File: config.mk
export PLATFORM = asap7
export DESIGN_NAME = instr_encoder
export DESIGN_NICKNAME = d
export VERILOG_FILES = /design/src/rtl/instr_encoder.sv
export SDC_FILE = /design/constraint.sdc
export NUM_CORES = 1
export LEC_CHECK = 0
export ABC_AREA = 0
export BUFFER_PORTS_ARGS = -buffer_cell BUFx3_ASAP7_75t_R
export CORE_MARGIN = 3
export CORE_UTILIZATION = 35
export CORNER = BC
export DETAILED_ROUTE_END_ITERATION = 12
export PLACE_DENSITY = 0.56
export SLEW_MARGIN = 20
export SYNTH_ARGS = -nofsm -noshare
export SYNTH_HDL_FRONTEND = slang
export SYNTH_SLANG_ARGS = --single-unit
File: constraint.sdc
# times in ps, capacitances in fF
create_clock -name clk -period 760 [get_ports clk]
set_clock_uncertainty 15 [all_clocks]
set_input_delay 152 -clock clk [delete_from_list [all_inputs] [get_ports clk]]
set_output_delay 152 -clock clk [all_outputs]
set_load 3 [all_outputs]
File: src/rtl/instr_encoder.sv
// Instruction encoder/loader: validates field bundles, packs them into 32-bit words and writes them to instruction memory.
// Optional build macro ENC_ILLEGAL_TRAP_EN: the first illegal bundle aborts the session instead of being skipped.
module instr_encoder #(
    parameter int ADDR_W = 10
) (
    input  logic              clk,
    input  logic              rst_n,
    input  logic              start,
    input  logic [ADDR_W-1:0] base_addr,
    input  logic [ADDR_W:0]   word_count,
    input  logic              in_valid,
    output logic              in_ready,
    input  logic [4:0]        in_opcode,
    input  logic [2:0]        in_func,
    input  logic [3:0]        in_rd,
    input  logic [3:0]        in_rs1,
    input  logic [3:0]        in_rs2,
    input  logic [11:0]       in_imm,
    output logic              imem_we,
    output logic [ADDR_W-1:0] imem_addr,
    output logic [31:0]       imem_wdata,
    output logic              busy,
    output logic              done,
    output logic              err_illegal,
    output logic [7:0]        illegal_cnt
);

    typedef enum logic [1:0] {
        S_IDLE,
        S_RUN,
        S_FLUSH
    } state_t;

    localparam logic [ADDR_W-1:0] ADDR_ONE = 1;
    localparam logic [ADDR_W:0]   REM_ONE  = 1;

    state_t              r_state;
    state_t              w_state_next;
    logic [ADDR_W-1:0]   r_addr;
    logic [ADDR_W:0]     r_remaining;
    logic                r_we;
    logic [ADDR_W-1:0]   r_waddr;
    logic [31:0]         r_wdata;
    logic                r_done;
    logic                r_err;
    logic [7:0]          r_cnt;

    logic                w_accept;
    logic                w_legal;
    logic                w_stop;
    logic [2:0]          w_func_eff;
    logic [31:0]         w_word;

    // Only the ALU (00000) and vector (11000) opcodes carry a function field.
    always_comb begin
        w_legal    = 1'b0;
        w_func_eff = 3'b000;
        case (in_opcode)
            5'b00000: begin
                w_legal    = (in_func <= 3'd5);
                w_func_eff = in_func;
            end
            5'b11000: begin
                w_legal    = (in_func <= 3'd3);
                w_func_eff = in_func;
            end
            5'b01000, 5'b01001, 5'b00010, 5'b00011,
            5'b00100, 5'b00101, 5'b10000, 5'b00110,
            5'b10001, 5'b01010, 5'b01011, 5'b11110,
            5'b11011, 5'b11101: w_legal = 1'b1;
            default: w_legal = 1'b0;
        endcase
    end

    assign w_word   = {in_opcode, w_func_eff, in_rd, in_rs1, in_rs2, in_imm};
    assign w_accept = in_valid && in_ready;

`ifdef ENC_ILLEGAL_TRAP_EN
    assign w_stop = (r_remaining == REM_ONE) || !w_legal;
`else
    assign w_stop = (r_remaining == REM_ONE);
`endif

    always_ff @(posedge clk or negedge rst_n) begin
        if (!rst_n) begin
            r_state <= S_IDLE;
        end else begin
            r_state <= w_state_next;
        end
    end

    always_comb begin
        w_state_next = r_state;
        in_ready     = 1'b0;
        busy         = 1'b0;
        case (r_state)
            S_IDLE: begin
                if (start && (word_count != '0)) begin
                    w_state_next = S_RUN;
                end
            end
            S_RUN: begin
                in_ready = 1'b1;
                busy     = 1'b1;
                if (w_accept && w_stop) begin
                    w_state_next = S_FLUSH;
                end
            end
            S_FLUSH: begin
                busy         = 1'b1;
                w_state_next = S_IDLE;
            end
            default: w_state_next = S_IDLE;
        endcase
    end

    // Illegal bundles consume a count slot but leave the write address untouched.
    always_ff @(posedge clk or negedge rst_n) begin
        if (!rst_n) begin
            r_addr      <= '0;
            r_remaining <= '0;
            r_we        <= 1'b0;
            r_waddr     <= '0;
            r_wdata     <= '0;
            r_done      <= 1'b0;
            r_err       <= 1'b0;
            r_cnt       <= '0;
        end else begin
            r_we   <= 1'b0;
            r_done <= 1'b0;
            case (r_state)
                S_IDLE: begin
                    if (start) begin
                        r_addr      <= base_addr;
                        r_remaining <= word_count;
                        r_err       <= 1'b0;
                        r_cnt       <= '0;
                        r_done      <= (word_count == '0);
                    end
                end
                S_RUN: begin
                    if (w_accept) begin
                        r_remaining <= r_remaining - REM_ONE;
                        if (w_legal) begin
                            r_we    <= 1'b1;
                            r_waddr <= r_addr;
                            r_wdata <= w_word;
                            r_addr  <= r_addr + ADDR_ONE;
                        end else begin
                            r_err <= 1'b1;
                            if (r_cnt != 8'hFF) begin
                                r_cnt <= r_cnt + 8'd1;
                            end
                        end
                    end
                end
                S_FLUSH: begin
                    r_done <= 1'b1;
                end
                default: ;
            endcase
        end
    end

    assign imem_we     = r_we;
    assign imem_addr   = r_waddr;
    assign imem_wdata  = r_wdata;
    assign done        = r_done;
    assign err_illegal = r_err;
    assign illegal_cnt = r_cnt;

endmodule

==> results of run 1 <==
-- placed cells by master (no fill, tap or decap), drive strengths merged, types with 9 or more instances in the layout --
master / n
DFFASRHQN: 76
OR3: 9
OR4: 11
AND2: 31
AND3: 17
BUF: 129
OA21: 30
INV: 73
NAND2: 16
AO21: 63
AOI21: 15
TIEHI: 76
-- routing by layer --
| metal | up-vias | track usage | part of all wire |
|---|---|---|---|
| M1 | 1655 | - | - |
| M2 | 2371 | 0.111 | 0.40 |
| M3 | 214 | 0.0795 | 0.40 |
| M4 | 71 | 0.0277 | 0.11 |
| M5 | 0 | 0.0302 | 0.082 |
| M6 | 0 | 0 | 0 |
| M7 | - | 0 | 0 |
-- cells by family (layout without fill, tap and decap cells) --
family                 Yosys count  count (layout)  share of synthesized area
AO/OA/AOI/OAI                  138             138                      0.244
AND/OR/NAND/NOR                101             101                      0.162
buffers and inverters           94             202                     0.0888
flip-flops                      76              76                      0.499
XOR/XNOR                         2               2                    0.00555
other                            1              76                   0.000757
-- synth_stat cells (2+ instances only) --
| master | instances | share of area |
|---|---|---|
| AND2x2 | 31 | 0.047 |
| AND3x1 | 17 | 0.026 |
| AND4x1 | 4 | 0.0071 |
| AO21x1 | 63 | 0.095 |
| AO22x1 | 8 | 0.018 |
| AO32x1 | 5 | 0.010 |
| AOI21x1 | 15 | 0.030 |
| BUFx2 | 12 | 0.015 |
| BUFx3 | 5 | 0.0076 |
| BUFx6f | 4 | 0.010 |
| DFFASRHQNx1 | 76 | 0.50 |
| INVx1 | 72 | 0.055 |
| NAND2x1 | 16 | 0.024 |
| NOR2x1 | 8 | 0.012 |
| OA211x2 | 3 | 0.0061 |
| OA21x2 | 30 | 0.053 |
| OAI21x1 | 8 | 0.016 |
| OAI22x1 | 4 | 0.010 |
| OR3x1 | 9 | 0.014 |
| OR4x1 | 11 | 0.019 |
| OR5x1 | 2 | 0.0040 |
| XOR2x2 | 2 | 0.0056 |
-- layout make-up --
type,count,area share
Timing Repair Buffer,113,0.134
Multi-Input combinational cell,241,0.323
Tie cell,76,0.0452
Inverter,73,0.0440
Clock buffer,16,0.0257
Sequential cell,76,0.391
Tap cell,92,0.0364
-- per-stage QoR --
stage | util | power [W]
after floorplan | - | 0.000305
after global placement | 0.451 | 0.000359
after detailed placement | 0.451 | 0.000361
after CTS | 0.463 | 0.000470
after global routing | 0.463 | 0.000483
final | 0.463 | 0.000465
-- worst max-delay path: stages --
cell	delay, ps
BUFx3	12
INVx1	9
OR4x1	26
OA211x2	25
AO32x1	41
NAND3x2	53
INVx4	53
AND2x2	31
AO21x1	17
-- registers in the layout, indices dropped and copies added (netlist names) --
| register | cells |
|---|---|
| imem_wdata | 32 |
| r_remaining | 11 |
| imem_addr | 10 |
| r_addr | 10 |
| illegal_cnt | 8 |
| r_state | 2 |
| done | 1 |
| err_illegal | 1 |
| imem_we | 1 |
-- power groups by stage --
stage / Combinational [W] / Sequential [W] / Clock, W
2_1_floorplan: 0.000108 / 0.000197 / 0
3_3_place_gp: 0.000159 / 0.000200 / 0
3_5_place_dp: 0.000161 / 0.000200 / 0
4_1_cts: 0.000161 / 0.000196 / 0.000112
5_1_grt: 0.000168 / 0.000199 / 0.000117
6_report: 0.000159 / 0.000196 / 0.000110
-- how the worst min path moves through the flow --
stage	start	end	cells after the start
6_report	err_illegal	err_illegal	1
5_1_grt	err_illegal	err_illegal	1
4_1_cts	err_illegal	err_illegal	1
3_5_place_dp	err_illegal	err_illegal	1
3_3_place_gp	err_illegal	err_illegal	1
2_1_floorplan	err_illegal	err_illegal	1
==> out/metrics.yaml, run 1 <==
sta:
  final_max_slew_viol_count: 0
  fin_crit_ps: 421
  worst_slack_ps: 339
  finalHoldViolations: 0
  maxSlewHeadroom: 0.398
  fin_hold_ws_ps: 24.8
  setup_viol: 0
  max_freq_ghz: 2.37
  worst_slew_pin_slew_ps: 193
  period_share: 0.555
  grt_setup_unrepaired: "no"
  setup_tns_ps: 0
worst_hold_path:
  min_path_type: "reg -> reg"
floorplan:
  die_h_um: 18.8
  io_pins: 112
  rows: 46
  core_area_um2: 159
  initial_core_util: 0.363
  die_area_um2: 355
  die_w_um: 18.8
cts:
  clk_pin_slew_ps: 19
  cts-htree-levels: 3
  ctsRootBufferMaster: "BUFx4"
  cts_tree: "built"
  cts_sinks: 76
  clockBufferDepth: 2
  cts_inserted_buffers: 9
  postCtsResizedCells: 0
  holdBufCountCts: 0
  cts_setup_buffers: 0
  insertion_delay_ps: 48
yosys:
  ys_seq_area_frac: 0.499
  synthArstFlopShare: 1.00
  synth.distinct_cells: 29
  synth_area_per_cell_um2: 0.140
  synth_cells: 412
  synth-seq-cells: 76
  yosysWarningCount: 1
  syn_area_um2: 57.8
  ys.flop_type: "DFFASRHQNx1"
flow_run:
  cap_violations: 0
setup_path:
  rr_startpoint: "r_state[0]"
  reg2reg_depth: 7
  critical_path_class: "in -> reg"
  endpoint_kind: "flop"
  critPathArrivalTime_ps: 447
  cp-endpoint: "imem_wdata[4]"
  r2r-end: "imem_wdata[4]"
  crit_required_ps: 786
  path_max_fanout: 53
  start_kind: "primary input"
  crit_start: "in_opcode[3]"
  r2r_slack_ps: 402
finish:
  seqCellArea_um2: 28.8
  multi_input_area_um2: 23.8
  final_cell_area_um2: 73.6
  n_antenna_cell: 0
  instances_no_fill: 687
  layout-drive-gt1-share: 0.334
  fillers: 880
  syn2layout_area_growth_pct: 27.4
  final_nets: 647
power_and_ir_drop:
  power.share.clock: 0.236
  p_int_w: 0.000312
  leakagePower_nw: 39.6
  combPwrFrac: 0.342
  p_per_area_mw_per_mm2: 6310
  swShare: 0.329
  p_sw_w: 0.000153
  seqPwrFrac: 0.422
  peakVddDrop_mv: 1.40
routing:
  via_per_inst: 6.28
  vias: 4311
  m2_length_um: 600
  wl_m3_um: 601
  drc: 0
  wl_m4_um: 162
  wire_per_inst_um: 2.16
  ant_nets: 0
  first_iter_violations: 53
  first_pass_iters: 4
  finalWirelength_um: 1490
placed_design:
  portBuffers: 111
  dp_cells: 671
  pre_cts_ws_ps: 300
  gp_congestion: 0.551
  dp_hpwl_um: 1140
  place_area_um2: 71.7
global_routing:
  grt_max_degree: 77
  grt_pass1_vias: 3938
  grt-ovfl-total: 0
  grtUsageTotal: 0.0500
  grt_first_pass_wirelength_um: 2250
outcome:
  status: "finished clean"
Note: power is estimated with default switching activity, not from simulation.
==> run 2, diff against run 1 <==
PLACE_DENSITY = 0.58   (was 0.56)
clock period = 365 ps   (was 760 ps; I/O delays follow)
==> run 2 against run 1 <==
Against the previous run:
- sequential power up 110%
- critical path depth down 5
- non-clock buffer count increased by 2
- sequential share of layout area decreased by 0.25 points
- clock power is 140% higher
- total power up 120%
- global-route usage shrank 0.093 points
- first-iteration DRC count increased by 5.7%
- worst setup slack worse by 310 ps
- largest cell class unchanged
- die area is the same
- sequential cell count did not move
- register-to-register slack worse by 340 ps
==> out/metrics.yaml, run 2 (same netlist as run 1, synthesis figures left out) <==
floorplan:
  io_pins: 112
  die_area_um2: 355
  core_area_um2: 159
  rows: 46
  die_w_um: 18.8
  initial_core_util: 0.363
  die_h_um: 18.8
sta:
  setup_tns_ps: 0
  grt_setup_unrepaired: "no"
  worst_slack_ps: 32.9
  finalHoldViolations: 0
  setup_viol: 0
  final_max_slew_viol_count: 0
  max_freq_ghz: 3.01
  period_share: 0.910
  maxSlewHeadroom: 0.375
  worst_slew_pin_slew_ps: 200
  fin_crit_ps: 332
  fin_hold_ws_ps: 19.6
finish:
  final_nets: 649
  instances_no_fill: 689
  layout_commonest_cell: "BUFx3"
  syn2layout_area_growth_pct: 28.2
  largest_reg_flops: 32
  n_antenna_cell: 0
  layout-drive-gt1-share: 0.337
  mostFrequentLayoutCells: "BUFx3, DFFASRHQNx1, TIEHIx1"
  utilization: 0.466
setup_path:
  r2r_slack_ps: 60
  start_kind: "flop"
  endpoint_kind: "output pin"
  path_max_fanout: 15
  path_cells: "INVx1, NAND2x1, INVx1, BUFx3"
  r2r-end: "imem_wdata[7]"
  crit_start: "r_state[0]"
  rr_startpoint: "r_state[0]"
  slowest_stage: "INVx1"
  crit_required_ps: 277
  cpPeakStageDelay_ps: 55
  worst_path_most_repeated_cell: "INVx1"
  critical_path_class: "reg -> out"
  critPathArrivalTime_ps: 244
  reg2reg_depth: 7
  cp-endpoint: "in_ready"
routing:
  first_pass_iters: 2
  vias: 4364
  first_iter_violations: 56
  via_per_inst: 6.33
  finalWirelength_um: 1470
  wire_per_inst_um: 2.13
  drc: 0
  ant_nets: 0
global_routing:
  grtUsageTotal: 0.0491
  grt_pass1_vias: 3922
  grt_first_pass_wirelength_um: 2220
  grt_max_degree: 77
  grt-ovfl-total: 0
cts:
  cts_tree: "built"
  clockBufferDepth: 2
  postCtsResizedCells: 0
  clk_pin_slew_ps: 18
  holdBufCountCts: 0
  ctsRootBufferMaster: "BUFx4"
  cts_sinks: 76
  insertion_delay_ps: 47
  cts_setup_buffers: 0
  cts-htree-levels: 3
  cts_inserted_buffers: 9
placed_design:
  dp_cells: 673
  portBuffers: 111
  pre_cts_ws_ps: 40.6
  gp_congestion: 0.530
  dp_hpwl_um: 1120
flow_run:
  cap_violations: 0
power_and_ir_drop:
  p_per_area_mw_per_mm2: 13500
  leakagePower_nw: 40.1
  peakVddDrop_mv: 2.69
worst_hold_path:
  worstHoldPathCells: 2
  min_path_type: "in -> reg"
outcome:
  status: "finished clean"
-- run 2: cell types whose count changed in the layout (fill, tap and decap cells not counted) --
cell | previous run | this run
INVx4 | 1 | 2
BUFx2 | 3 | 1
BUFx8 | 3 | 1
BUFx3 | 113 | 115
BUFx12 | 1 | 4
-- run 2: worst min path at each step --
stage | start | slack [ps] | end
floorplan | err_illegal | 23 | err_illegal
CTS | in_valid | 17 | r_state[1]
detailed placement | err_illegal | 25 | err_illegal
global route | in_valid | 16 | r_state[1]
global placement | err_illegal | 25 | err_illegal
finish | in_valid | 20 | r_state[1]
-- run 2: through the flow --
step | total power [W] | area (µm²)
after global routing | 0.00104 | 74.1
final | 0.00100 | 74.1
after CTS | 0.00101 | 74.1
after floorplan | 0.000634 | 61.0
after detailed placement | 0.000750 | 71.9
after global placement | 0.000747 | 71.9
-- run 2: area by class of cell --
| class | instances | area (µm²) |
|---|---|---|
| fillers | 835 | 84.9 |
| clock buffers | 15 | 2.10 |
| repair buffers | 115 | 10.1 |
| inverters | 73 | 3.24 |
| clock inverters | 1 | 0.0875 |
| multi-input cells | 241 | 23.8 |
| flip-flops and latches | 76 | 28.8 |
| tie cells | 76 | 3.32 |
| well taps | 92 | 2.68 |
-- run 2: worst max-delay path: cells and delay by family, from the launching register on --
family	cells	cell delay, ps
buffers and inverters	3	108
and+or+nand+nor	1	34
DFF	1	51
-- run 2: report_power, final --
part / switching (W) / internal, W / leakage, nW / total [W]
clock: 0.000112 / 0.000150 / 1.86 / 0.000261
sequential: 0.0000477 / 0.000361 / 8.95 / 0.000409
combinational: 0.000165 / 0.000165 / 29.3 / 0.000330
-- run 2: layer usage --
metal	GRT usage	vias to the layer above	routed length, µm
M7	0	-	0
M6	0	0	0
M5	0.0231	2	86
M4	0.0359	60	218
M3	0.0790	252	587
M2	0.106	2392	573
M1	-	1658	-
==> run 3, diff against run 2 <==
ABC_CLOCK_PERIOD_IN_PS = 365   (was default)
CTS_CLUSTER_SIZE = 20   (was default)
PLACE_DENSITY = 0.67   (was 0.58)
==> run 3 against run 2 <==
Against the previous run:
- sequential share of layout area rose by 0.33 points
- critical path depth up 3
- via count rose by 2.0%
- non-clock buffer count shrank 1
- sequential power barely moved
- combinational power about the same
- core utilization down 0.39 points
- total power decreased by 4.9%
- wire length up 2.5%
- largest cell class unchanged
- largest power group unchanged
==> out/metrics.yaml, run 3 (same netlist as run 1, synthesis figures left out) <==
sta:
  setup_viol: 0
  maxSlewHeadroom: 0.385
  final_max_slew_viol_count: 0
  finalHoldViolations: 0
  grt_setup_unrepaired: "no"
  worst_slack_ps: 48.9
  period_share: 0.866
  setup_tns_ps: 0
  worst_slew_pin_slew_ps: 197
  fin_crit_ps: 316
  max_freq_ghz: 3.16
cts:
  cts_inserted_buffers: 9
  cts_setup_buffers: 0
  cts_tree: "built"
  holdBufCountCts: 0
  clockBufferDepth: 2
  cts-htree-levels: 3
  postCtsResizedCells: 0
  ctsRootBufferMaster: "BUFx4"
  cts_sinks: 76
  insertion_delay_ps: 47
  clk_pin_slew_ps: 17
setup_path:
  crit_required_ps: 394
  critical_path_class: "reg -> reg"
  endpoint_kind: "flop"
  critPathArrivalTime_ps: 345
  start_kind: "flop"
  path_max_fanout: 53
global_routing:
  m4_usage: 0.0293
  grtUsageTotal: 0.0504
  grt_pass1_vias: 3980
  grt-ovfl-total: 0
  grt_use_m3: 0.0829
  grt.busiest_layer: "M2"
  grtUsagem2: 0.116
  grt_first_pass_wirelength_um: 2290
  grt_max_degree: 77
finish:
  layout_commonest_cell: "BUFx3"
  layout-drive-gt1-share: 0.334
  final_nets: 648
  syn2layout_area_growth_pct: 27.2
  largest_reg_flops: 32
  mostFrequentLayoutCells: "BUFx3, DFFASRHQNx1, TIEHIx1"
  n_antenna_cell: 0
routing:
  via_per_inst: 6.48
  drc: 0
  finalWirelength_um: 1500
  first_pass_iters: 3
  ant_nets: 0
  wire_per_inst_um: 2.19
  vias: 4452
  first_iter_violations: 108
flow_run:
  cap_violations: 0
power_and_ir_drop:
  peakVddDrop_mv: 2.67
  total_power_w: 0.000951
  leakagePower_nw: 39.5
  p_per_area_mw_per_mm2: 12900
floorplan:
  rows: 46
  die_area_um2: 355
  die_h_um: 18.8
  die_w_um: 18.8
  initial_core_util: 0.363
  io_pins: 112
  core_area_um2: 159
outcome:
  status: "finished clean"
placed_design:
  gp_congestion: 0.554
  portBuffers: 111
  pre_cts_ws_ps: 16.4
  dp_hpwl_um: 1160
worst_hold_path:
  min_path_type: "in -> reg"
==> run 3: through the flow <==
stage          utilization  hold slack, ps  cells  instance area, µm²
5_1_grt              0.462            17.0    687                73.5
3_5_place_dp         0.452            25.2    672                71.8
3_3_place_gp         0.452            25.0    672                71.8
2_1_floorplan            -            23.2    487                61.0
6_report             0.462            19.8    687                73.5
4_1_cts              0.462            17.7    687                73.5
==> run 3: layer usage <==
layer / share of wire / vias to the layer above / wire (µm)
M1: - / 1655 / -
M2: 0.40 / 2463 / 607
M3: 0.41 / 285 / 615
M4: 0.14 / 49 / 204
M5: 0.050 / 0 / 75
M6: 0 / 0 / 0
M7: 0 / - / 0
==> run 3: where the power goes <==
| group | internal [W] | switching (W) | leakage [nW] | total (W) |
|---|---|---|---|---|
| sequential | 0.000361 | 0.0000478 | 8.95 | 0.000409 |
| combinational | 0.000164 | 0.000168 | 29.2 | 0.000332 |
| clock | 0.0000980 | 0.000112 | 1.29 | 0.000210 |
| total | 0.000623 | 0.000328 | 39.5 | 0.000951 |
==> run 3: worst max-delay path, cell delays in order, from the launching register on <==
cell and delay, ps:
DFFASRHQNx1 51, INVx1 21, AO21x1 26, AND2x2 42, NAND3x2 51, INVx4 45, AND2x2 29, AO21x1 16
==> run 3: worst paths after layout <==
check                       startpoint       endpoint  cells after the start  slack (ps)
min                           in_valid     r_state[1]                      2          20
min in group asynchronous        rst_n  imem_wdata[0]                      1          32
max                         r_state[0]  imem_wdata[5]                      7          49
max in group asynchronous        rst_n      r_addr[7]                      1         251
max reg2reg                 r_state[0]  imem_wdata[5]                      7          49
min reg2reg                err_illegal    err_illegal                      1          25
==> run 3: area by class of cell <==
cell class / count / area, µm²
sequential: 76 / 28.8
timing repair buffer: 114 / 9.97
multi-input combinational: 241 / 23.8
clock inverter: 3 / 0.248
tie: 76 / 3.32
inverter: 73 / 3.24
clock buffer: 12 / 1.40
fill: 816 / 85.5
tap: 92 / 2.68
